This design was run with a modified .lib file in place of the original IHP SG13G2 PDK's. Gate delays, capacitances and power were changed (see the excerpt below), so these are not the results of the original IHP SG13G2. The PDK's .lef, .gds and wire RC files are unchanged.

<file path="src/rtl/fp_normalize_pack_if.sv">
// Handshake and data bundle between the add/sub front end, the
// normalise/round/pack back end, and the result consumer.
interface fp_normalize_pack_if;
  logic        in_valid;
  logic        in_ready;
  logic        in_sign;
  logic [7:0]  in_exp;
  logic [25:0] in_mant;
  logic        in_sticky;
  logic        out_valid;
  logic        out_ready;
  logic [31:0] result;
  logic        ovf;
  logic        inexact;
  logic        zero;

  // Driver of operands and consumer of results
  modport master (
    output in_valid, in_sign, in_exp, in_mant, in_sticky, out_ready,
    input  in_ready, out_valid, result, ovf, inexact, zero
  );

  // The normalise/pack block itself
  modport slave (
    input  in_valid, in_sign, in_exp, in_mant, in_sticky, out_ready,
    output in_ready, out_valid, result, ovf, inexact, zero
  );
endinterface

</file>
<file path="src/rtl/fp_normalize_pack.sv">
// Back end of the binary32 add/sub datapath: iterative normalisation
// (one shift per cycle), round-to-nearest-even and IEEE 754 packing.
// One operation in flight; valid/ready handshake on both sides.
module fp_normalize_pack #(
  parameter int unsigned MW = 26,
  parameter int unsigned EW = 8,
  parameter int unsigned FW = 23
) (
  input logic               clk,
  input logic               rst,
  fp_normalize_pack_if.slave bus
);

  typedef enum logic [1:0] {StIdle, StNorm, StRound, StDone} state_e;

  state_e          state_q, state_d;
  logic            in_ready_q, in_ready_d;
  logic            out_valid_q, out_valid_d;
  logic            sign_q, sign_d;
  // Two spare bits so carry/round increments past 255 are still visible
  logic [EW+1:0]   exp_q, exp_d;
  logic [MW-1:0]   mant_q, mant_d;
  logic            sticky_q, sticky_d;
  logic            sub_q, sub_d;
  logic            zpath_q, zpath_d;
  logic [31:0]     result_q, result_d;
  logic            ovf_q, ovf_d;
  logic            inexact_q, inexact_d;
  logic            zero_q, zero_d;

  logic            g, lsb, up;
  logic [FW+1:0]   ext;
  logic [EW+1:0]   exp_fin;

  // Rounding datapath: {hidden, frac} + round-up, plus final exponent
  always_comb begin
    g   = mant_q[0];
    lsb = mant_q[1];
    up  = g & (sticky_q | lsb);
    ext = {1'b0, mant_q[MW-2:1]} + {{(FW + 1){1'b0}}, up};
    // Subnormal: exponent field becomes 1 only if rounding reached the hidden bit
    if (sub_q) begin
      exp_fin = {{(EW + 1){1'b0}}, ext[FW]};
    end else begin
      exp_fin = exp_q + {{(EW + 1){1'b0}}, ext[FW+1]};
    end
  end

  // FSM next state, normalisation step and result packing
  always_comb begin
    state_d   = state_q;
    sign_d    = sign_q;
    exp_d     = exp_q;
    mant_d    = mant_q;
    sticky_d  = sticky_q;
    sub_d     = sub_q;
    zpath_d   = zpath_q;
    result_d  = result_q;
    ovf_d     = ovf_q;
    inexact_d = inexact_q;
    zero_d    = zero_q;

    unique case (state_q)
      StIdle: begin
        if (bus.in_valid && in_ready_q) begin
          sign_d   = bus.in_sign;
          exp_d    = (bus.in_exp == '0) ? {{(EW + 1){1'b0}}, 1'b1} : {2'b00, bus.in_exp};
          mant_d   = bus.in_mant;
          sticky_d = bus.in_sticky;
          sub_d    = 1'b0;
          zpath_d  = 1'b0;
          state_d  = StNorm;
        end
      end
      StNorm: begin
        if (mant_q == '0) begin
          zpath_d = 1'b1;
          state_d = StRound;
        end else if (mant_q[MW-1]) begin
          mant_d   = {1'b0, mant_q[MW-1:1]};
          exp_d    = exp_q + 1'b1;
          sticky_d = sticky_q | mant_q[0];
          state_d  = StRound;
        end else if (mant_q[MW-2]) begin
          state_d = StRound;
        end else if (exp_q == {{(EW + 1){1'b0}}, 1'b1}) begin
          sub_d   = 1'b1;
          state_d = StRound;
        end else begin
          mant_d = {mant_q[MW-2:0], 1'b0};
          exp_d  = exp_q - 1'b1;
        end
      end
      StRound: begin
        if (zpath_q) begin
          result_d  = 32'h0000_0000;
          ovf_d     = 1'b0;
          inexact_d = sticky_q;
          zero_d    = 1'b1;
        end else if (exp_fin >= {2'b00, {EW{1'b1}}}) begin
          result_d  = {sign_q, {EW{1'b1}}, {FW{1'b0}}};
          ovf_d     = 1'b1;
          inexact_d = 1'b1;
          zero_d    = 1'b0;
        end else begin
          result_d  = {sign_q, exp_fin[EW-1:0], ext[FW+1] ? {FW{1'b0}} : ext[FW-1:0]};
          ovf_d     = 1'b0;
          inexact_d = g | sticky_q;
          zero_d    = 1'b0;
        end
        state_d = StDone;
      end
      StDone: begin
        if (out_valid_q && bus.out_ready) state_d = StIdle;
      end
      default: state_d = StIdle;
    endcase

    in_ready_d  = (state_d == StIdle);
    // Valid rises one cycle into DONE and drops on the accepting edge
    out_valid_d = (state_q == StDone) && !(out_valid_q && bus.out_ready);
  end

  // State and datapath registers, async active-high reset
  always_ff @(posedge clk or posedge rst) begin
    if (rst) begin
      state_q     <= StIdle;
      in_ready_q  <= 1'b1;
      out_valid_q <= 1'b0;
      sign_q      <= 1'b0;
      exp_q       <= '0;
      mant_q      <= '0;
      sticky_q    <= 1'b0;
      sub_q       <= 1'b0;
      zpath_q     <= 1'b0;
      result_q    <= '0;
      ovf_q       <= 1'b0;
      inexact_q   <= 1'b0;
      zero_q      <= 1'b0;
    end else begin
      state_q     <= state_d;
      in_ready_q  <= in_ready_d;
      out_valid_q <= out_valid_d;
      sign_q      <= sign_d;
      exp_q       <= exp_d;
      mant_q      <= mant_d;
      sticky_q    <= sticky_d;
      sub_q       <= sub_d;
      zpath_q     <= zpath_d;
      result_q    <= result_d;
      ovf_q       <= ovf_d;
      inexact_q   <= inexact_d;
      zero_q      <= zero_d;
    end
  end

  assign bus.in_ready  = in_ready_q;
  assign bus.out_valid = out_valid_q;
  assign bus.result    = result_q;
  assign bus.ovf       = ovf_q;
  assign bus.inexact   = inexact_q;
  assign bus.zero      = zero_q;

endmodule

</file>
<file path="src/flat_wrapper.sv">
// flat-port wrapper written by rule: the top's interface ports become plain ports
module fp_normalize_pack_flat 
#(
  parameter int unsigned MW = 26,
  parameter int unsigned EW = 8,
  parameter int unsigned FW = 23
)
  (clk, rst, bus_in_valid, bus_in_sign, bus_in_exp, bus_in_mant, bus_in_sticky, bus_out_ready, bus_in_ready, bus_out_valid, bus_result, bus_ovf, bus_inexact, bus_zero);
  fp_normalize_pack_if bus_i ();
  input logic clk;
  input logic rst;
  input wire logic [$bits(bus_i.in_valid)-1:0] bus_in_valid;
  input wire logic [$bits(bus_i.in_sign)-1:0] bus_in_sign;
  input wire logic [$bits(bus_i.in_exp)-1:0] bus_in_exp;
  input wire logic [$bits(bus_i.in_mant)-1:0] bus_in_mant;
  input wire logic [$bits(bus_i.in_sticky)-1:0] bus_in_sticky;
  input wire logic [$bits(bus_i.out_ready)-1:0] bus_out_ready;
  output wire logic [$bits(bus_i.in_ready)-1:0] bus_in_ready;
  output wire logic [$bits(bus_i.out_valid)-1:0] bus_out_valid;
  output wire logic [$bits(bus_i.result)-1:0] bus_result;
  output wire logic [$bits(bus_i.ovf)-1:0] bus_ovf;
  output wire logic [$bits(bus_i.inexact)-1:0] bus_inexact;
  output wire logic [$bits(bus_i.zero)-1:0] bus_zero;
  assign bus_i.in_valid = bus_in_valid;
  assign bus_i.in_sign = bus_in_sign;
  assign bus_i.in_exp = bus_in_exp;
  assign bus_i.in_mant = bus_in_mant;
  assign bus_i.in_sticky = bus_in_sticky;
  assign bus_i.out_ready = bus_out_ready;
  assign bus_in_ready = bus_i.in_ready;
  assign bus_out_valid = bus_i.out_valid;
  assign bus_result = bus_i.result;
  assign bus_ovf = bus_i.ovf;
  assign bus_inexact = bus_i.inexact;
  assign bus_zero = bus_i.zero;
  fp_normalize_pack #(.MW(MW), .EW(EW), .FW(FW)) u_core (.clk(clk), .rst(rst), .bus(bus_i));
endmodule
</file>
<file path="config.mk">
export PLATFORM = ihp-sg13g2
export DESIGN_NAME = fp_normalize_pack_flat
export DESIGN_NICKNAME = d
export VERILOG_FILES = /design/src/rtl/fp_normalize_pack_if.sv /design/src/rtl/fp_normalize_pack.sv /design/src/flat_wrapper.sv
export SDC_FILE = /design/constraint.sdc
export NUM_CORES = 1
export LEC_CHECK = 0
export BUFFER_PORTS_ARGS = -buffer_cell sg13g2_buf_2
export CAP_MARGIN = 20
export CORE_MARGIN = 22
export CORE_UTILIZATION = 62
export DETAILED_ROUTE_END_ITERATION = 16
export LIB_FILES = /design/modified/sg13g2_stdcell_typ_1p20V_25C.lib
export PLACE_DENSITY = 0.87
export SYNTH_ARGS = -nofsm -noshare
export SYNTH_HDL_FRONTEND = slang
export SYNTH_SLANG_ARGS = --single-unit
export TNS_END_PERCENT = 100
</file>
<file path="constraint.sdc">
create_clock -name clk -period 5.1 [get_ports clk]
set_clock_uncertainty 0.05 [all_clocks]
set_input_delay 1.02 -clock clk [delete_from_list [all_inputs] [get_ports clk]]
set_output_delay 1.02 -clock clk [all_outputs]
set_load 0.005 [all_outputs]
</file>
<file path="ihp-sg13g2_excerpts/config.mk">
# From ihp-sg13g2/config.mk (excerpt)
# A value set with ?= is a default, which the design's own settings replace.
export DONT_USE_CELLS += \
sg13g2_lgcp_1 \
sg13g2_sighold \
sg13g2_slgcp_1 \
sg13g2_dfrbp_2
export IO_PLACER_V ?= Metal2
export IO_PLACER_H ?= Metal3
export CORE_MARGIN ?= 17.5
export PLACE_DENSITY ?= 0.65
export MIN_ROUTING_LAYER    ?= Metal2
export MAX_ROUTING_LAYER    ?= Metal5
</file>
<file path="ihp-sg13g2_excerpts/tech.lef">
# From ihp-sg13g2/lef/sg13g2_tech.lef (excerpt)
LAYER Metal1
  TYPE ROUTING ;
  DIRECTION HORIZONTAL ;
  PITCH 0.42 ;
  WIDTH 0.16 ;
END Metal1
LAYER Metal2
  TYPE ROUTING ;
  DIRECTION VERTICAL ;
  PITCH 0.48 ;
  WIDTH 0.20 ;
END Metal2
LAYER Metal3
  TYPE ROUTING ;
  DIRECTION HORIZONTAL ;
  PITCH 0.42 ;
  WIDTH 0.20 ;
END Metal3
LAYER Metal4
  TYPE ROUTING ;
  DIRECTION VERTICAL ;
  PITCH 0.48 ;
  WIDTH 0.20 ;
END Metal4
LAYER Metal5
  TYPE ROUTING ;
  DIRECTION HORIZONTAL ;
  PITCH 0.42 ;
  WIDTH 0.20 ;
END Metal5
# From ihp-sg13g2/lef/sg13g2_stdcell.lef (excerpt)
SITE CoreSite
  CLASS CORE ;
  SIZE 0.48 BY 3.78 ;
END CoreSite
</file>
<file path="ihp-sg13g2_excerpts/setRC.tcl">
# From ihp-sg13g2/setRC.tcl (excerpt)
# kohm/um and pF/um, for estimates until the routed wires are extracted.
set_layer_rc -layer Metal2 -resistance 2.53519E-03 -capacitance 1.69121E-04
set_layer_rc -layer Metal3 -resistance 1.54329E-03 -capacitance 1.82832E-04
set_layer_rc -layer Metal4 -resistance 6.31424E-04 -capacitance 1.66454E-04
set_layer_rc -layer Metal5 -resistance 6.84051E-04 -capacitance 8.57431E-05
set_wire_rc -signal -resistance 2.07259E-03 -capacitance 1.73072E-04
set_wire_rc -clock -resistance 2.48603E-03 -capacitance 1.44812E-04
</file>
<file path="ihp-sg13g2_excerpts/modified/cells.lib">
/* Modified .lib (not the original IHP SG13G2 values) */
/* Excerpt of the modified library that the flow read. It holds, for a selection of cell families,
   the type with the most instances after synthesis of run 1. Some cells of the worst setup path
   after layout of run 1 are included. Delay tables are given for some arcs of that path, cut to the
   rows and columns near its slews and loads. Where several tables fit an arc's edges, the slowest
   sets its delay; tables that set no delay on this path are left out. The other tables are samples,
   cut to their first index points. Other cells, attributes and tables are omitted. */
/* /design/modified/sg13g2_stdcell_typ_1p20V_25C.lib (modified) */
library (sg13g2_stdcell_typ_1p20V_25C) {
  delay_model : table_lookup;
  capacitive_load_unit (1,pf);
  leakage_power_unit : "1pW";
  time_unit : "1ns";
  voltage_unit : "1V";
  input_threshold_pct_fall : 50;
  input_threshold_pct_rise : 50;
  nom_voltage : 1.2;
  output_threshold_pct_fall : 50;
  output_threshold_pct_rise : 50;
  slew_lower_threshold_pct_fall : 20;
  slew_lower_threshold_pct_rise : 20;
  slew_upper_threshold_pct_fall : 80;
  slew_upper_threshold_pct_rise : 80;
  power_lut_template (POWER_7x7ds1) {
    variable_1 : input_transition_time;
    variable_2 : total_output_net_capacitance;
  }
  lu_table_template (TIMING_DELAY_7x7ds1) {
    variable_1 : input_net_transition;
    variable_2 : total_output_net_capacitance;
  }
  power_lut_template (passive_POWER_7x1ds1) {
    variable_1 : input_transition_time;
  }
  cell (sg13g2_a221oi_1) {
    area : 14.5152;
    cell_leakage_power : 200.477;
    pin (Y) {
      direction : "output";
      function : "!((A1*A2)+(B1*B2)+C1)";
      timing () {
        related_pin : "B2";
        timing_sense : negative_unate;
        timing_type : combinational;
        when : "(A1 * !A2 * B1 * !C1)";
        cell_rise (TIMING_DELAY_7x7ds1) {
          index_1 ("0.0966, 0.174");
          index_2 ("0.001, 0.0234, 0.039, 0.0648");
          values ( \
            "0.177147, 0.438867, 0.617729, 0.913133", \
            "0.204736, 0.473643, 0.652722, 0.947731" \
          );
        }
      }
    }
    pin (A1) {
      direction : "input";
      capacitance : 0.00308521;
    }
    pin (A2) {
      direction : "input";
      capacitance : 0.00312257;
    }
    pin (B1) {
      direction : "input";
      capacitance : 0.00304151;
    }
    pin (B2) {
      direction : "input";
      capacitance : 0.00314141;
    }
    pin (C1) {
      direction : "input";
      capacitance : 0.00297014;
    }
  }
  cell (sg13g2_and2_1) {
    area : 9.072;
    cell_leakage_power : 229.809;
    pin (X) {
      direction : "output";
      function : "(A*B)";
      timing () {
        related_pin : "A";
        timing_sense : positive_unate;
        timing_type : combinational;
        cell_rise (TIMING_DELAY_7x7ds1) {
          index_1 ("0.0186, 0.0966");
          index_2 ("0.001, 0.0234");
          values ( \
            "0.0616567, 0.125626", \
            "0.0915931, 0.156468" \
          );
        }
      }
    }
    pin (A) {
      direction : "input";
      capacitance : 0.00282224;
    }
    pin (B) {
      direction : "input";
      capacitance : 0.00281509;
    }
  }
  cell (sg13g2_buf_1) {
    area : 7.2576;
    cell_leakage_power : 161.063;
    pin (X) {
      direction : "output";
      function : "A";
      timing () {
        related_pin : "A";
        timing_sense : positive_unate;
        timing_type : combinational;
        cell_rise (TIMING_DELAY_7x7ds1) {
          index_1 ("0.0186, 0.0966, 0.174, 0.3294");
          index_2 ("0.001, 0.0234, 0.039, 0.0648");
          values ( \
            "0.0680902, 0.157982, 0.217681, 0.316222", \
            "0.113675, 0.204442, 0.264239, 0.362625", \
            "0.14219, 0.233967, 0.29365, 0.392202", \
            "0.182084, 0.277704, 0.337275, 0.435382" \
          );
        }
      }
    }
    pin (A) {
      direction : "input";
      capacitance : 0.00255763;
    }
  }
  cell (sg13g2_dfrbpq_1) {
    area : 48.9888;
    cell_leakage_power : 1174.19;
    pin (Q) {
      direction : "output";
      function : "IQ";
      timing () {
        related_pin : "CLK";
        timing_sense : non_unate;
        timing_type : rising_edge;
        cell_rise (TIMING_DELAY_7x7ds1) {
          index_1 ("0.0186, 0.0966");
          index_2 ("0.001, 0.0234, 0.039, 0.0648");
          values ( \
            "0.196953, 0.279161, 0.333739, 0.424295", \
            "0.244293, 0.327225, 0.381949, 0.472054" \
          );
        }
      }
    }
    pin (CLK) {
      direction : "input";
      capacitance : 0.00276968;
      internal_power () {
        rise_power (passive_POWER_7x1ds1) {
          index_1 ("0.0186, 0.0966, 0.174");
          values ( \
            "0.0154655, 0.0149247, 0.0149617" \
          );
        }
      }
    }
    pin (D) {
      direction : "input";
      capacitance : 0.00141962;
    }
    pin (RESET_B) {
      direction : "input";
      capacitance : 0.00508666;
    }
    ff (IQ,IQN) {
      clear : "RESET_B'";
      clocked_on : "CLK";
      next_state : "D";
    }
  }
  cell (sg13g2_inv_1) {
    area : 5.4432;
    cell_leakage_power : 136.717;
    pin (Y) {
      direction : "output";
      function : "!(A)";
      timing () {
        related_pin : "A";
        timing_sense : negative_unate;
        timing_type : combinational;
        cell_rise (TIMING_DELAY_7x7ds1) {
          index_1 ("0.0186, 0.0966");
          index_2 ("0.001, 0.0234, 0.039");
          values ( \
            "0.0199478, 0.08235, 0.124293", \
            "0.0386384, 0.123558, 0.167172" \
          );
        }
      }
    }
    pin (A) {
      direction : "input";
      capacitance : 0.00361299;
    }
  }
  cell (sg13g2_mux2_1) {
    area : 18.144;
    cell_leakage_power : 529.629;
    pin (X) {
      direction : "output";
      function : "(!S*A0)+(S*A1)";
      timing () {
        related_pin : "A0";
        timing_sense : positive_unate;
        timing_type : combinational;
        cell_rise (TIMING_DELAY_7x7ds1) {
          index_1 ("0.0186, 0.0966");
          index_2 ("0.001, 0.0234");
          values ( \
            "0.0730967, 0.138437", \
            "0.105955, 0.171603" \
          );
        }
      }
    }
    pin (A0) {
      direction : "input";
      capacitance : 0.00316983;
    }
    pin (A1) {
      direction : "input";
      capacitance : 0.00328846;
    }
    pin (S) {
      direction : "input";
      capacitance : 0.00575735;
    }
  }
  cell (sg13g2_nand2_1) {
    area : 7.2576;
    cell_leakage_power : 121.056;
    pin (Y) {
      direction : "output";
      function : "!(A*B)";
      internal_power () {
        related_pin : "B";
        rise_power (POWER_7x7ds1) {
          index_1 ("0.0186, 0.0966");
          index_2 ("0.001, 0.0234");
          values ( \
            "0.0017647, 0.00189817", \
            "0.00162669, 0.00177502" \
          );
        }
      }
    }
    pin (A) {
      direction : "input";
      capacitance : 0.00389601;
    }
    pin (B) {
      direction : "input";
      capacitance : 0.00402046;
    }
  }
  cell (sg13g2_nand4_1) {
    area : 10.8864;
    pin (Y) {
      direction : "output";
      function : "!(A*B*C*D)";
      timing () {
        related_pin : "D";
        timing_sense : negative_unate;
        timing_type : combinational;
        cell_fall (TIMING_DELAY_7x7ds1) {
          index_1 ("0.3294, 0.6408, 1.263");
          index_2 ("0.001, 0.0234, 0.039");
          values ( \
            "0.169264, 0.392957, 0.533429", \
            "0.208274, 0.468838, 0.618937", \
            "0.253883, 0.590013, 0.761093" \
          );
        }
      }
    }
    pin (A) {
      direction : "input";
      capacitance : 0.00387589;
    }
    pin (B) {
      direction : "input";
      capacitance : 0.00406396;
    }
    pin (C) {
      direction : "input";
      capacitance : 0.00408924;
    }
    pin (D) {
      direction : "input";
      capacitance : 0.00404911;
    }
  }
  cell (sg13g2_nor2_1) {
    area : 7.2576;
    cell_leakage_power : 131.019;
    pin (Y) {
      direction : "output";
      function : "!(A+B)";
    }
    pin (A) {
      direction : "input";
      capacitance : 0.00407451;
    }
    pin (B) {
      direction : "input";
      capacitance : 0.00391154;
    }
  }
  cell (sg13g2_nor4_2) {
    area : 21.7728;
    pin (Y) {
      direction : "output";
      function : "!(A+B+C+D)";
      timing () {
        related_pin : "C";
        timing_sense : negative_unate;
        timing_type : combinational;
        cell_rise (TIMING_DELAY_7x7ds1) {
          index_1 ("0.3294, 0.6408");
          index_2 ("0.001, 0.0468");
          values ( \
            "0.190845, 0.578002", \
            "0.228332, 0.688465" \
          );
        }
      }
    }
    pin (A) {
      direction : "input";
      capacitance : 0.0077169;
    }
    pin (B) {
      direction : "input";
      capacitance : 0.00766099;
    }
    pin (C) {
      direction : "input";
      capacitance : 0.00760056;
    }
    pin (D) {
      direction : "input";
      capacitance : 0.00741552;
    }
  }
  cell (sg13g2_o21ai_1) {
    area : 9.072;
    cell_leakage_power : 274.809;
    pin (Y) {
      direction : "output";
      function : "!((A1+A2)*B1)";
      timing () {
        related_pin : "A1";
        timing_sense : negative_unate;
        timing_type : combinational;
        cell_fall (TIMING_DELAY_7x7ds1) {
          index_1 ("0.174, 0.3294");
          index_2 ("0.001, 0.0234, 0.039");
          values ( \
            "0.105167, 0.241369, 0.320642", \
            "0.13042, 0.297822, 0.386043" \
          );
        }
      }
      internal_power () {
        related_pin : "B1";
        rise_power (POWER_7x7ds1) {
          index_1 ("0.0186, 0.0966, 0.174");
          index_2 ("0.001, 0.0234, 0.039");
          values ( \
            "0.00276182, 0.00359934, 0.00358691", \
            "0.00251171, 0.00321443, 0.00327798", \
            "0.00275352, 0.00297853, 0.0032009" \
          );
        }
      }
    }
    pin (A1) {
      direction : "input";
      capacitance : 0.00424815;
    }
    pin (A2) {
      direction : "input";
      capacitance : 0.00420916;
    }
    pin (B1) {
      direction : "input";
      capacitance : 0.00404413;
    }
  }
  cell (sg13g2_or3_1) {
    area : 12.7008;
    cell_leakage_power : 191.419;
    pin (X) {
      direction : "output";
      function : "(A+B+C)";
      timing () {
        related_pin : "A";
        timing_sense : positive_unate;
        timing_type : combinational;
        cell_rise (TIMING_DELAY_7x7ds1) {
          index_1 ("0.3294, 0.6408");
          index_2 ("0.001, 0.0234");
          values ( \
            "0.154901, 0.218713", \
            "0.206276, 0.27599" \
          );
        }
      }
    }
    pin (A) {
      direction : "input";
      capacitance : 0.00365786;
    }
    pin (B) {
      direction : "input";
      capacitance : 0.00356396;
    }
    pin (C) {
      direction : "input";
      capacitance : 0.00338834;
    }
  }
  cell (sg13g2_xnor2_1) {
    area : 14.5152;
    cell_leakage_power : 249.302;
    pin (Y) {
      direction : "output";
      function : "!(A^B)";
      timing () {
        related_pin : "A";
        timing_sense : non_unate;
        timing_type : combinational;
        cell_rise (TIMING_DELAY_7x7ds1) {
          index_1 ("0.0186, 0.0966");
          index_2 ("0.001, 0.0234, 0.039");
          values ( \
            "0.069083, 0.236747, 0.350961", \
            "0.104061, 0.2776, 0.392276" \
          );
        }
      }
    }
    pin (A) {
      direction : "input";
      capacitance : 0.00635262;
    }
    pin (B) {
      direction : "input";
      capacitance : 0.00574979;
    }
  }
}
</file>
# results with the modified .lib
# After elaboration in Yosys (flattened, before gate mapping)
# Cells that the tools add are included.
op_classes:
  n_reduce_logical: 15
  n_addsub: 4
  n_eq_ne: 13
  mux: 41
  bitwise: 3
  shift: 0
  order_cmp: 1
  n_div: 0
  multipliers: 0
op_table:
  columns: ["op", "count"]
  rows:
  - ["26-bit 2-to-1 mux", 4]
  - ["10-bit 2-to-1 mux", 6]
  - ["26-bit case mux with 2 select lines", 1]
  - ["32-bit 2-to-1 mux", 1]
  - ["31-bit 2-to-1 mux", 1]
  - ["26-bit logical NOT", 1]
  - ["24-bit by 1-bit adder with 25-bit output", 1]
  - ["25-bit 2-to-1 mux", 1]
  - ["23-bit 2-to-1 mux", 1]
  - ["10-bit case mux with 2 select lines", 1]
  - ["1-bit 2-to-1 mux", 14]
  - ["2-bit 2-to-1 mux", 6]
  - ["10-bit by 1-bit adder with 10-bit output", 1]
  - ["10-bit by 1-bit adder with 10-bit output, second input constant", 1]
  - ["10-bit by 1-bit == test with 1-bit output, second input constant", 1]
  - ["10-bit by 8-bit greater-or-equal comparator with 1-bit output, second input constant", 1]
  - ["10-bit by 1-bit subtractor with 10-bit output, second input constant", 1]
  - ["8-bit logical NOT", 1]
  - ["8-bit 2-to-1 mux", 1]
  - ["2-bit by 1-bit inequality test with 1-bit output, second input constant", 4]
  - ["2-bit case mux with 4 select lines", 1]
  - ["2-bit inequality test, second input constant", 3]
  - ["3-bit by 2-bit inequality test with 1-bit output, second input constant", 2]
  - ["1-bit case mux with 2 select lines", 3]
  - ["other kinds (13)", 19]
totals:
  reg_bits: 79
  mem_bits_ro: 0
  output_inout_bits: 37
  ramBits: 0
  word_cells: 91
  latchBits: 0
  memories: 0
  inputBits: 40

# Longest topological paths before layout
# Gate-level depths: netlist of run 1.
logic_depth:
  ltp_word: 8
  ltp_mapped: 11

# Worst setup path after synthesis of run 1
# OpenSTA, ideal clock, no wires.
synth_timing:
  path_kind: "in2reg"
  startpoint: "input port bus_in_valid"
  endpoint: "register u_core.exp_q[0]"
  t_required_ns: 4.897
  t_arrival_ns: 2.137
  path_buffers: 3
  slack_ns: 2.760
  path_stages: 7
  cell_sequence: "nand3_1 > buf_1 > a22oi_1 > buf_1 > buf_1 > o21ai_1 > mux2_1"
synth_between:
  elab_chain_len: 3
synth_lines:
  columns: ["element", "line_no", "source"]
  rows:
  - ["start: declaration", "flat_wrapper.sv:12", "input wire logic [$bits(bus_i.in_valid)-1:0] bus_in_valid;"]
  - ["1-bit logical AND", "fp_normalize_pack.sv:65", "if (bus.in_valid && in_ready_q) begin"]
  - ["2-bit by 1-bit inequality test with 1-bit output (no source line)", null, null]
  - ["5-bit AND reduction (no source line)", null, null]
  - ["end signal: assignment", "fp_normalize_pack.sv:145", "exp_q <= exp_d;"]
  - ["end: declaration", "fp_normalize_pack.sv:21", "logic [EW+1:0] exp_q, exp_d;"]
# No other way between the ends.
# A chain may end at the register's enable or synchronous reset.

# Worst setup path after layout of run 1
layout_timing:
  startpoint: "register u_core.mant_q[2]"
  endpoint: "register u_core.result_q[21] (netlist: u_core.bus.result[21])"
layout_between:
  elab_chain_len: 6
  elab_cells_between_ends: 7
  classes_between: "add/sub (2); order compare (1); mux (4)"
layout_lines:
  columns: ["element", "line_no", "source"]
  rows:
  - ["start: declaration", "fp_normalize_pack.sv:22", "logic [MW-1:0] mant_q, mant_d;"]
  - ["start signal: assignment", "fp_normalize_pack.sv:146", "mant_q <= mant_d;"]
  - ["24-bit by 1-bit adder with 25-bit output (*)", "fp_normalize_pack.sv:40", "ext = {1'b0, mant_q[MW-2:1]} + {{(FW + 1){1'b0}}, up};"]
  - ["10-bit by 1-bit adder with 10-bit output", "fp_normalize_pack.sv:45", "exp_fin = exp_q + {{(EW + 1){1'b0}}, ext[FW+1]};"]
  - ["10-bit 2-to-1 mux", "fp_normalize_pack.sv:42", "if (sub_q) begin"]
  - ["10-bit by 8-bit greater-or-equal comparator with 1-bit output", "fp_normalize_pack.sv:100", "end else if (exp_fin >= {2'b00, {EW{1'b1}}}) begin"]
  - ["31-bit 2-to-1 mux (*)", "fp_normalize_pack.sv:100", null]
  - ["32-bit 2-to-1 mux (*)", "fp_normalize_pack.sv:95", "if (zpath_q) begin"]
  - ["end signal: assignment", "fp_normalize_pack.sv:150", "result_q <= result_d;"]
  - ["end: declaration", "fp_normalize_pack.sv:26", "logic [31:0] result_q, result_d;"]
# Mark *: on every way between the ends. The rest lies on a longest branch, timed or not.

# Use of the excerpt's cells after synthesis of run 1
synth_cell_usage:
  columns: ["cell", "count", "total_area_um2"]
  rows:
  - ["dfrbpq_1", 79, 3870.1]
  - ["nand2_1", 57, 413.7]
  - ["o21ai_1", 56, 508.0]
  - ["buf_1", 50, 362.9]
  - ["nor2_1", 40, 290.3]
  - ["a221oi_1", 23, 333.8]
  - ["inv_1", 23, 125.2]
  - ["xnor2_1", 20, 290.3]
  - ["nand4_1", 12, 130.6]
  - ["and2_1", 8, 72.6]
  - ["or3_1", 6, 76.2]
  - ["mux2_1", 3, 54.4]
  - ["nor4_2", 2, 43.5]
  - ["types not in the excerpt (19)", 174, 1924.4]
  - ["total", 553, 8496.2]

# Worst setup path after layout of run 1, arc by arc
# Loads are pin plus wire capacitance. Wire resistance can move a delay away from a plain table lookup.
layout_launch:
  path_kind: "reg2reg"
  launch_clk_at_ns: 0.5064
layout_path_arcs:
  columns: ["cell", "pins", "edges", "wire_delay_in_ns", "input_transition_ns", "fanout", "load_cap_pF", "arc_delay_ns"]
  rows:
  - ["dfrbpq_1", "CLK to Q", "rise to rise", 0.0000, 0.0523, 7, 0.0383, 0.3517]
  - ["nand4_1", "B to Y", "rise to fall", 0.0006, 0.2020, 7, 0.0474, 0.5679]
  - ["nor4_2", "C to Y", "fall to rise", 0.0010, 0.5943, 5, 0.0310, 0.5163]
  - ["nand4_1", "D to Y", "rise to fall", 0.0005, 0.4552, 1, 0.0049, 0.2267]
  - ["a221oi_1", "B2 to Y", "fall to rise", 0.0001, 0.1332, 6, 0.0279, 0.5062]
  - ["or3_1", "A to X", "rise to rise", 0.0003, 0.5197, 3, 0.0172, 0.2348]
  - ["buf_1", "A to X", "rise to rise", 0.0003, 0.0770, 8, 0.0431, 0.2677]
  - ["buf_1", "A to X", "rise to rise", 0.0005, 0.2470, 7, 0.0351, 0.2992]
  - ["o21ai_1", "A1 to Y", "rise to fall", 0.0002, 0.2046, 1, 0.0041, 0.1296]
layout_capture:
  t_arrival_ns: 3.6099
  t_required_ns: 5.3952
  slack_ns: 1.7854

# results with the modified .lib
==> results of run 1 <==
[power by group through the flow]
| stage | registers [mW] | logic, mW | clock network, mW |
|---|---|---|---|
| floorplan | 1.75 | 0.636 | 0 |
| global route | 1.88 | 0.811 | 0.426 |
| finish | 1.86 | 0.743 | 0.401 |
| detailed placement | 1.87 | 0.736 | 0 |
| global placement | 1.86 | 0.712 | 0 |
| CTS | 1.85 | 0.741 | 0.404 |
[kinds of logic after synthesis]
logic type             after synthesis  synth area share, %
multiplexers                         3                0.641
buffers and inverters               88                 8.24
flip-flops                          79                 45.6
XOR/XNOR                            31                 5.30
AO/OA/AOI/OAI                      131                 16.6
AND/OR/NAND/NOR                    221                 23.7
[worst reg2reg max path: cells and delay by family (launching register included)]
kind / cells / stage delay, ns
AND/OR/NAND/NOR: 4 / 1.56
buffers and inverters: 2 / 0.57
flip-flops: 1 / 0.35
AO/OA/AOI/OAI: 2 / 0.64
[metrics by stage]
stage / util, % / hold slack, ns
after detailed placement: 68.0 / 0.305
final: 71.0 / 0.320
after floorplan: - / 0.297
after global placement: 68.0 / 0.301
after global routing: 71.0 / 0.333
after CTS: 71.0 / 0.324
[layout make-up]
type / instances / area, µm²
Clock buffer: 18 / 401
Fill cell: 632 / 3840
Timing Repair Buffer: 128 / 1070
Multi-Input combinational cell: 386 / 3930
Inverter: 23 / 125
Sequential cell: 79 / 3870
[flip-flops by register name, summed over array words and instances, names as in the netlist, 2 cells and up]
signal             cells
u_core.state_q         2
u_core.exp_q          10
u_core.bus.result     32
u_core.mant_q         26
[routing by layer]
metal | up-vias | share of wire, %
Metal2 | 2079 | 50
Metal4 | 5 | 5.3
Metal3 | 228 | 45
Metal5 | - | 0.17
Metal1 | 2164 | -
[path summary, 6_finish.rpt]
check                                                         end                    startpoint  slack [ns]
worst max register to register  u_core.bus.result[21]$_DFFE_PP0P_  u_core.mant_q[2]$_DFFE_PP0P_        1.79
worst max-delay path            u_core.bus.result[21]$_DFFE_PP0P_  u_core.mant_q[2]$_DFFE_PP0P_        1.79
min in group asynchronous            u_core.mant_q[7]$_DFFE_PP0P_                           rst        0.90
worst min register to register         u_core.bus.ovf$_DFFE_PP0P_    u_core.bus.ovf$_DFFE_PP0P_        0.32
worst min-delay path                   u_core.bus.ovf$_DFFE_PP0P_    u_core.bus.ovf$_DFFE_PP0P_        0.32
max in group asynchronous           u_core.mant_q[19]$_DFFE_PP0P_                           rst        3.26
[Yosys cell counts]
cell type   n
nand2b_1    7
and2_1      8
a22oi_1    17
a221oi_1   23
and3_1      6
nand2_1    57
nand3_1    26
buf_16      1
buf_8       2
nor2_1     40
nand4_1    12
nor2b_1     6
nor3_1     24
or3_1       6
nor4_2      2
nand3b_1    1
or4_1       4
buf_2      10
or2_1       2
or4_2       1
a21o_1     18
mux2_1      3
xnor2_1    20
inv_1      23
xor2_1     11
and4_1      7
buf_4       2
buf_1      50
nor4_1     12
dfrbpq_1   79
o21ai_1    56
a21oi_1    17
==> key figures, run 1 <==
Global route
  • Metal4 Track Usage GR: 0.264%
  • Grt Metal3 use: between 10% and 20%
  • Total GRT Usage: a little under a tenth
  • Busiest metal layer after global routing: Metal2
  • Largest net degree at the start of global routing: 17
  • First-pass GRT wire length: ~28000 µm
  • Grt Metal2 use: a little under a quarter
  • Gr ovfl total: 0
  • Initial antenna violation count: 0
  • Vias in the first global route: between 4000 and 5000

Final layout
  • Post-route design area: around 9400 µm²
  • Layout cell share with drive strength beyond 1: 15.3%
  • Most common cell after layout, fill and taps aside: dfrbpq_1
  • N_diodes: 0
  • Area delta synth->final: 10.5%
  • Final Instance Count excl. Fillers: 634
  • Most frequent cells in the layout: dfrbpq_1 (79), buf_2 (77), nand2_1 (57), o21ai_1 (56), buf_1 (52)
  • Final nets: roughly 680

Drt
  • Antenna Nets Post-Route: 0
  • DRT Pass-1 Iters: 5
  • Residual DRC: 0
  • Metal3 WL: a little over 8000 µm
  • WL Metal2: between 8000 and 9000 µm
  • Iteration-0 DRC Markers: just over 300
  • WL final: roughly 18000 µm
  • Via density: about 7.1
  • Via count: 4476
  • WL Metal4: just under 1000 µm
  • Routed length per instance: approximately 29 µm

Floorplan
  • Die Area: about 26000 µm²
  • Die width: 161 µm
  • Io pins: a little under 80
  • Rows: 30
  • Starting Density: approximately 64%
  • Die Y-Extent: 161 µm
  • Tap cells: 0
  • Core Region: around 13000 µm²

STA
  • Worst-Margin Slew: between 0.6 and 0.7 ns
  • RSZ-0062 raised after global routing: no
  • Final period util: roughly 65%
  • Maximum clock frequency: 302 MHz
  • Relative slew slack: between 70 and 80%
  • Post-route setup slack: ~1.8 ns
  • Final Critical Period: about 3.3 ns
  • Final Hold Fails: 0
  • Setup total negative slack: 0 ns
  • Final setup fails: 0
  • Max Transition Viols Final: 0
  • Max-fanout violation count: 1

Setup path
  • R2R depth: 8
  • Worst path bufs/invs: 2
  • Setup crit start kind: flip-flop
  • Cell Chain, Critical Path: nand4_1 -> nor4_2 -> nand4_1 -> a221oi_1 -> or3_1 -> buf_1 -> buf_1 -> o21ai_1
  • Critical path's top delay family: simple AND/OR/NAND/NOR gates
  • Max incr delay on CP: roughly 0.57 ns
  • Critical Path RT: between 5 and 6 ns
  • CP Depth: 8
  • Critical Path Sink Type: flip-flop
  • Slowest cell on the critical path: nand4_1
  • Critical Path AT: 3.61 ns
  • CP Max Fanout: 8
  • CP Class: reg -> reg

Clock tree
  • Post-CTS sizing: 0
  • TritonCTS Buffers: 17
  • Worst-Skew Late Latency: between 0.5 and 0.6 ns
  • CTS Sinks: 79
  • H-tree depth: 4
  • Max Root-Sink Buffers: 2
  • # hold bufs at CTS: 0
  • Postcts setup bufs: 0
  • CTS tree: built
  • Clk slew on worst S/H paths: about 0.050 ns
  • Root Driver: buf_4

Hold path
  • Hold Path Depth: 2
  • Worst min path class: reg -> reg

Synth
  • Cell taking the most area after synthesis: dfrbpq_1
  • Mapped Cells: ~550
  • Post-Syn Area: about 8500 µm²
  • Area contributors post-synth: dfrbpq_1 (46%), o21ai_1 (6.0%), nand2_1 (4.9%)
  • Synth Net Count: 593
  • Synth top area share: between 40% and 50%
  • Synthesized flop and latch total: between 70 and 80
  • Register area share after synthesis: 45.6%
  • Synth warn: 1
  • Syn Area/Cell: ~15 µm²
  • Post-synth cell types: 32

Power and ir drop
  • Combinational share of power: between 20% and 30%
  • Leak Pwr: roughly 500 nW
  • Peak supply drop: 0.00521 V
  • Clock share of power: 13.4%
  • Psw: 0.788 mW
  • Switching Fraction: about a quarter
  • Final Power: approximately 3 mW
  • Internal power: 2.21 mW
  • Sequential share of power: between 60 and 70%
  • PD cells: between 300 and 400 nW/µm²

Place
  • GP Congestion: approximately 0.54
  • Dpl cells: between 600 and 700
  • Placed wire-length estimate: about 14000 µm
  • Post-Place Cell Area: around 9000 µm²
  • Pre-CTS setup slack: 1.88 ns
  • Port Buffers: between 70 and 80

Flow run
  • Max Cap Viol: 0

Status
  • Status: finished, violations left
  • Failing checks: fanout limit
(Power assumes the default switching activity.)
==> run 2: changes to the inputs <==
--- a/config.mk
+++ b/config.mk
@@ -5,13 +5,14 @@
 export SDC_FILE = /design/constraint.sdc
 export NUM_CORES = 1
 export LEC_CHECK = 0
+export ABC_AREA = 1
 export BUFFER_PORTS_ARGS = -buffer_cell sg13g2_buf_2
 export CAP_MARGIN = 20
 export CORE_MARGIN = 22
-export CORE_UTILIZATION = 62
+export CORE_UTILIZATION = 52
 export DETAILED_ROUTE_END_ITERATION = 16
 export LIB_FILES = /design/modified/sg13g2_stdcell_typ_1p20V_25C.lib
-export PLACE_DENSITY = 0.87
+export PLACE_DENSITY = 0.78
 export SYNTH_ARGS = -nofsm -noshare
 export SYNTH_HDL_FRONTEND = slang
 export SYNTH_SLANG_ARGS = --single-unit
==> constraint.sdc (replaced) <==
create_clock -name clk -period 2.73 [get_ports clk]
set_clock_uncertainty 0.05 [all_clocks]
set_input_delay 0.546 -clock clk [delete_from_list [all_inputs] [get_ports clk]]
set_output_delay 0.546 -clock clk [all_outputs]
set_load 0.005 [all_outputs]
# results with the modified .lib
==> run 2 against run 1 <==
The flow finishes with violations (fanout limit, setup timing). Largest power group unchanged. Total power increased by 110%. Final area increased by 9.7%. Combinational power increased to 3.1 times the previous value. Register-to-register slack got worse by 2.2 ns. First-iteration DRC count increased by 16%. Die area increased by 12%. Worst setup slack got worse by 2.2 ns. Sequential cell count unchanged. Via count increased by 9.6%. Global-route usage increased by 0.064 points. Maximum frequency increased by 3.9%.
==> key figures, run 2 <==
Status
  • Status: finished, violations left
  • Failing checks: fanout limit, setup timing

Clock tree
  • Root Driver: buf_4
  • TritonCTS Buffers: 17
  • # hold bufs at CTS: 0
  • H-tree depth: 4
  • CTS Sinks: 79
  • CTS tree: built
  • Worst-Skew Late Latency: between 0.5 and 0.6 ns
  • Max Root-Sink Buffers: 2
  • Clk slew on worst S/H paths: ~0.05 ns

STA
  • Worst-Margin Slew: slightly below 0.4 ns
  • Relative slew slack: 84.2%
  • RSZ-0062 raised after global routing: yes
  • Post-route setup slack: -0.459 ns
  • Max-fanout violation count: 1
  • Final setup fails: 33
  • Maximum clock frequency: 314 MHz
  • Final Hold Fails: 0
  • Final Critical Period: 3.19 ns
  • Max Transition Viols Final: 0
  • Final period util: 117%

Drt
  • Top Layer Used: Metal5
  • Routed length per instance: approximately 25 µm
  • WL Metal2: between 9000 and 10000 µm
  • Antenna Nets Post-Route: 0
  • WL Metal4: ~1100 µm
  • Iteration-0 DRC Markers: around 360
  • WL final: 19700 µm
  • Residual DRC: 0
  • Via density: 6.14
  • Metal3 WL: roughly 8800 µm
  • DRT Pass-1 Iters: 5
  • Via count: 4906

Setup path
  • Slowest cell on the critical path: dfrbpq_1
  • Max incr delay on CP: around 0.24 ns
  • Critical path's top delay family: simple AND/OR/NAND/NOR gates
  • Cell Chain, Critical Path: and3_2 -> nand4_1 -> nor2b_2 -> nand4_1 -> buf_2 -> nor3_2 -> buf_1 -> nand3_1 -> nor3_2 -> nand4_1 -> buf_1 -> a21oi_2 -> nand2_2 -> nor2_2 -> nand2_2 -> nand2_2 -> nor2_2 -> buf_8 -> nand2_2 -> nand2_1
  • Setup crit start kind: flip-flop
  • Critical Path Sink Type: flip-flop
  • Setup slack on the worst flop-to-flop path: -0.46 ns
  • CP Class: reg -> reg
  • Critical Path RT: 3.05 ns
  • Most used cell, CP: nand2_2
  • CP Max Fanout: 8
  • Worst path bufs/invs: 4
  • Critical Path AT: 3.51 ns

Floorplan
  • Io pins: 77
  • Die Y-Extent: roughly 170 µm
  • Tap cells: 0
  • Starting Density: a little over half
  • Core Region: roughly 16000 µm²
  • Die width: around 170 µm
  • Rows: 33
  • Die Area: between 20000 and 30000 µm²

Global route
  • Initial antenna violation count: 0
  • Vias in the first global route: a little under 5000
  • Total GRT Usage: about a tenth
  • Largest net degree at the start of global routing: 17
  • Gr ovfl total: 0
  • First-pass GRT wire length: between 30000 and 40000 µm

Place
  • Port Buffers: 76
  • Post-Place Cell Area: 9630 µm²
  • GP Congestion: roughly 0.51
  • Placed wire-length estimate: around 15000 µm

Synth
  • Mapped Cells: approximately 600
  • Synth warn: 1
  • Post-Syn Area: approximately 8300 µm²
  • Synth top area share: a little under half
  • Top post-synthesis cells by count: nand2_1 (122), dfrbpq_1 (79), o21ai_1 (70), inv_1 (61), nor2_1 (57)
  • Top_reg_cell synth: dfrbpq_1
  • Syn Area/Cell: 13.9 µm²
  • Cell taking the most area after synthesis: dfrbpq_1
  • Synth Net Count: 638
  • Post-synth cell types: 32
  • Area contributors post-synth: dfrbpq_1 (47%), nand2_1 (11%), o21ai_1 (7.6%)
  • Synthesized flop and latch total: just under 80
  • Most instantiated library cell after synthesis: nand2_1
  • Register area share after synthesis: between 40% and 50%

Final layout
  • Most common cell after layout, fill and taps aside: buf_1
  • Post-route design area: roughly 10000 µm²
  • Area delta synth->final: 24.1%
  • Most frequent cells in the layout: buf_1 (119), nand2_1 (109), buf_2 (84), dfrbpq_1 (79), o21ai_1 (70)
  • Layout cell share with drive strength beyond 1: approximately 20%
  • Final nets: 840
  • N_diodes: 0
  • Final Util: 65.4%
  • Number of flip-flops in the largest register: 32

Flow run
  • Max Cap Viol: 0

Power and ir drop
  • Final Power: between 6 and 7 mW
  • PD cells: approximately 630 nW/µm²
  • Leak Pwr: 663 nW
  • Peak supply drop: 0.0200 V

Hold path
  • Worst min path class: in -> reg
run 2: cell count changes after synthesis, moves of 7 or more:
cell | before | now
nor2_1 | 40 | 57
a221oi_1 | 23 | 3
buf_1 | 50 | 20
and4_1 | 7 | 0
nand3_1 | 26 | 14
o21ai_1 | 56 | 70
buf_2 | 10 | 0
xor2_1 | 11 | 1
nand2_1 | 57 | 122
inv_1 | 23 | 61
a21o_1 | 18 | 5
xnor2_1 | 20 | 10
nand2_2 | 0 | 20
a22oi_1 | 17 | 27
run 2: worst paths after layout:
kind	from	depth (start not counted)	to
max	u_core.mant_q[2]$_DFFE_PP0P_	20	u_core.bus.result[11]$_DFFE_PP0P_
min	bus_out_ready	2	u_core.bus.out_valid$_DFF_PP0_
max reg2reg	u_core.mant_q[2]$_DFFE_PP0P_	20	u_core.bus.result[11]$_DFFE_PP0P_
min reg2reg	u_core.bus.result[13]$_DFFE_PP0P_	2	u_core.bus.result[13]$_DFFE_PP0P_
max in group asynchronous	rst	5	u_core.bus.result[12]$_DFFE_PP0P_
min in group asynchronous	rst	2	u_core.zpath_q$_DFFE_PP0P_
run 2: stage by stage:
stage | setup slack [ns] | setup TNS (ns) | std cells | hold WS [ns]
floorplan | -0.468 | -10.34 | 598 | 0.297
global placement | -0.199 | -3.78 | 757 | 0.308
detailed placement | -0.324 | -7.49 | 759 | 0.313
CTS | -0.247 | -5.88 | 799 | 0.190
global route | -0.716 | -20.93 | 799 | 0.148
finish | -0.459 | -12.71 | 799 | 0.196
run 2: logic make-up after synthesis:
family	after synthesis	synth area share, %
and+or+nand+nor	291	29.3
DFF	79	46.6
AOI/OAI and AO/OA	127	14.9
buffers and inverters	88	6.82
xor gates and xnor gates	11	1.92
muxes	2	0.437
run 2: timing repair:
action                                  CTS  global route
pin swaps                                 7             9
endpoints found under the setup margin   30            33
resized for setup                        14            12
setup buffers                            22             6
run 2: layout make-up:
class	instances	area, µm²
Fill cell	827	5450
Timing Repair Buffer	207	1720
Clock buffer	18	401
Inverter	64	357
Multi-Input combinational cell	431	3960
Sequential cell	79	3870
run 2: metal layers:
layer / global-route usage [%] / vias up
Metal5: 0 / -
Metal4: 0.0946 / 9
Metal3: 14.7 / 209
Metal2: 23.5 / 2227
Metal1: - / 2461
run 2: where the power goes:
part / switching, mW / internal (mW)
Combinational: 1.42 / 0.879
Clock: 0.312 / 0.446
Sequential: 0.246 / 3.14
==> run 3: changes to the inputs <==
--- a/config.mk
+++ b/config.mk
@@ -8,11 +8,13 @@
 export ABC_AREA = 1
 export BUFFER_PORTS_ARGS = -buffer_cell sg13g2_buf_2
 export CAP_MARGIN = 20
+export CELL_PAD_IN_SITES_DETAIL_PLACEMENT = 1
+export CELL_PAD_IN_SITES_GLOBAL_PLACEMENT = 2
 export CORE_MARGIN = 22
-export CORE_UTILIZATION = 52
+export CORE_UTILIZATION = 33
 export DETAILED_ROUTE_END_ITERATION = 16
 export LIB_FILES = /design/modified/sg13g2_stdcell_typ_1p20V_25C.lib
-export PLACE_DENSITY = 0.78
+export PLACE_DENSITY_LB_ADDON = 0.1
 export SYNTH_ARGS = -nofsm -noshare
 export SYNTH_HDL_FRONTEND = slang
 export SYNTH_SLANG_ARGS = --single-unit
# results with the modified .lib
==> run 3 against run 2 <==
The flow still finishes with violations (fanout limit, setup timing). Highest routed layer is now Metal4. Critical path type unchanged. Sequential share of layout area fell by 2.2 points. Clock power rose by 70%. Critical endpoint is now u_core.bus.result[8]$_DFFE_PP0P_. Global-route usage fell by 1.6 points. Sequential power barely moved. Routed wire length rose by 21%. Hold slack improved by 0.064 ns. Critical path depth rose by 5. Via count fell by 1.7%. Sequential cell count did not move. Largest power group unchanged. Final cell count rose by 3.1%. Count of clock-buffer cells in the layout did not move.
==> key figures, run 3 (same netlist as run 2, synthesis figures left out) <==
Drt
  • WL Metal4: about 400 µm
  • Metal3 WL: approximately 11000 µm
  • Antenna Nets Post-Route: 0
  • WL final: ~24000 µm
  • WL Metal2: around 12000 µm
  • Via density: 5.85
  • DRT Pass-1 Iters: 4
  • Residual DRC: 0
  • Via count: around 4800
  • Iteration-0 DRC Markers: between 150 and 200
  • Routed length per instance: just under 30 µm

STA
  • Worst-Margin Slew: around 0.44 ns
  • Max Transition Viols Final: 0
  • Final setup fails: 33
  • Hold Slack: around 0.26 ns
  • Final Hold Fails: 0
  • Final period util: 118%
  • Max-fanout violation count: 1
  • Setup total negative slack: -12.79 ns
  • Maximum clock frequency: approximately 310 MHz
  • Final Critical Period: ~3.2 ns
  • Post-route setup slack: -0.483 ns
  • RSZ-0062 raised after global routing: yes
  • Relative slew slack: between 80% and 90%

Clock tree
  • H-tree depth: 4
  • Clk slew on worst S/H paths: about 0.050 ns
  • CTS Sinks: between 70 and 80
  • CTS tree: built
  • TritonCTS Buffers: 17
  • Worst-Skew Late Latency: 0.46 ns
  • Max Root-Sink Buffers: 2
  • Root Driver: buf_8

Place
  • GP Congestion: 0.529
  • Post-Place Cell Area: approximately 9700 µm²
  • Dpl cells: 763
  • Placed wire-length estimate: 18600 µm
  • Port Buffers: between 70 and 80

Setup path
  • Setup crit start kind: flip-flop
  • Max incr delay on CP: 0.24 ns
  • Critical Path AT: between 3 and 4 ns
  • Reg2reg end: u_core.bus.result[8]$_DFFE_PP0P_
  • Critical Path Sink Type: flip-flop
  • Critical Path RT: around 3.0 ns
  • R2R depth: 25
  • Most used cell, CP: buf_1
  • CP Class: reg -> reg
  • Slowest cell on the critical path: dfrbpq_1
  • Setup slack on the worst flop-to-flop path: -0.48 ns
  • CP Max Fanout: 3
  • Reg2reg start: u_core.mant_q[0]$_DFFE_PP0P_

Final layout
  • Final nets: 865
  • Post-route design area: between 10000 and 15000 µm²
  • Fillers: approximately 1800
  • Most frequent cells in the layout: buf_1 (142), nand2_1 (99), buf_2 (85), dfrbpq_1 (79), o21ai_1 (70)
  • Number of flip-flops in the largest register: 32
  • Area delta synth->final: 31.6%
  • Layout cell share with drive strength beyond 1: 21.8%
  • Multi-input gate area: between 4000 and 5000 µm²
  • Final Instance Count excl. Fillers: roughly 820
  • Register area: roughly 3900 µm²
  • N_diodes: 0
  • Most common cell after layout, fill and taps aside: buf_1

Global route
  • Initial antenna violation count: 0
  • Largest net degree at the start of global routing: 17
  • Vias in the first global route: ~5300
  • First-pass GRT wire length: about 36000 µm
  • Gr ovfl total: 0
  • Total GRT Usage: under 10%

Power and ir drop
  • Final Power: 7.13 mW
  • Peak supply drop: roughly 0.033 V
  • Leak Pwr: 1380 nW
  • PD cells: approximately 650 nW/µm²

Floorplan
  • Die Y-Extent: between 200 and 250 µm
  • Tap cells: 0
  • Die Area: ~41000 µm²
  • Rows: a little over 40
  • Io pins: 77
  • Core Region: 24500 µm²
  • Starting Density: between 30% and 40%
  • Die width: roughly 200 µm

Hold path
  • Hold Path Depth: 3
  • Hold Path End: u_core.mant_q[25]$_DFFE_PP0P_
  • Worst min path class: in -> reg
  • Worst Min Path Start: bus_in_mant[25]

Status
  • Failing checks: fanout limit, setup timing
  • Status: finished, violations left

Flow run
  • Max Cap Viol: 0
## run 3: changes by cell type in the layout (fill, tap and decap cells not counted), sizes merged
cell,previous run,this run
buf,225,250
## run 3: repair_timing
action,4_1_cts,5_1_grt
pin swaps,9,17
endpoints found under the setup margin,33,36
hold buffers,0,0
setup buffers,38,11
gates resized for setup,34,14
## run 3: layout make-up
type                            instances  area share (%)
Inverter                               64            3.27
Sequential cell                        79            35.4
Timing Repair Buffer                  232            17.5
Multi-Input combinational cell        431            36.8
Clock buffer                           18            6.94
## run 3: stage by stage
stage | worst slack [ns] | util, %
final | -0.483 | 44.5
after global routing | -0.700 | 44.5
after global placement | -0.317 | 39.3
after CTS | -0.328 | 44.3
after floorplan | -0.468 | -
after detailed placement | -0.462 | 39.3
## run 3: worst max-delay path by stage
stage                                       startpoint                                 to  slack [ns]
after floorplan           u_core.mant_q[0]$_DFFE_PP0P_   u_core.bus.result[4]$_DFFE_PP0P_       -0.47
after global placement    u_core.mant_q[0]$_DFFE_PP0P_  u_core.bus.result[17]$_DFFE_PP0P_       -0.32
after detailed placement  u_core.mant_q[1]$_DFFE_PP0P_  u_core.bus.result[17]$_DFFE_PP0P_       -0.46
after CTS                 u_core.mant_q[0]$_DFFE_PP0P_   u_core.bus.result[4]$_DFFE_PP0P_       -0.33
after global routing      u_core.mant_q[0]$_DFFE_PP0P_   u_core.bus.result[4]$_DFFE_PP0P_       -0.70
final                     u_core.mant_q[0]$_DFFE_PP0P_   u_core.bus.result[8]$_DFFE_PP0P_       -0.48
## run 3: layer usage
layer	part of all wire (%)	GRT usage, %	up-vias
Metal1	-	-	2520
Metal2	50	17.8	2247
Metal3	48	13.5	55
Metal4	1.7	0.182	0
Metal5	0	0	-
## run 3: report_power, final
group / total [mW] / switching (mW) / internal, mW
combinational: 2.46 / 1.55 / 0.915
clock: 1.29 / 0.414 / 0.876
sequential: 3.38 / 0.235 / 3.14
## run 3: worst max-delay path, delay by kind of cell (launching register included)
family	cells	cell delay (ns)
compound gates	1	0.17
buf+inv	18	1.87
flops	1	0.24
simple gates	6	0.72
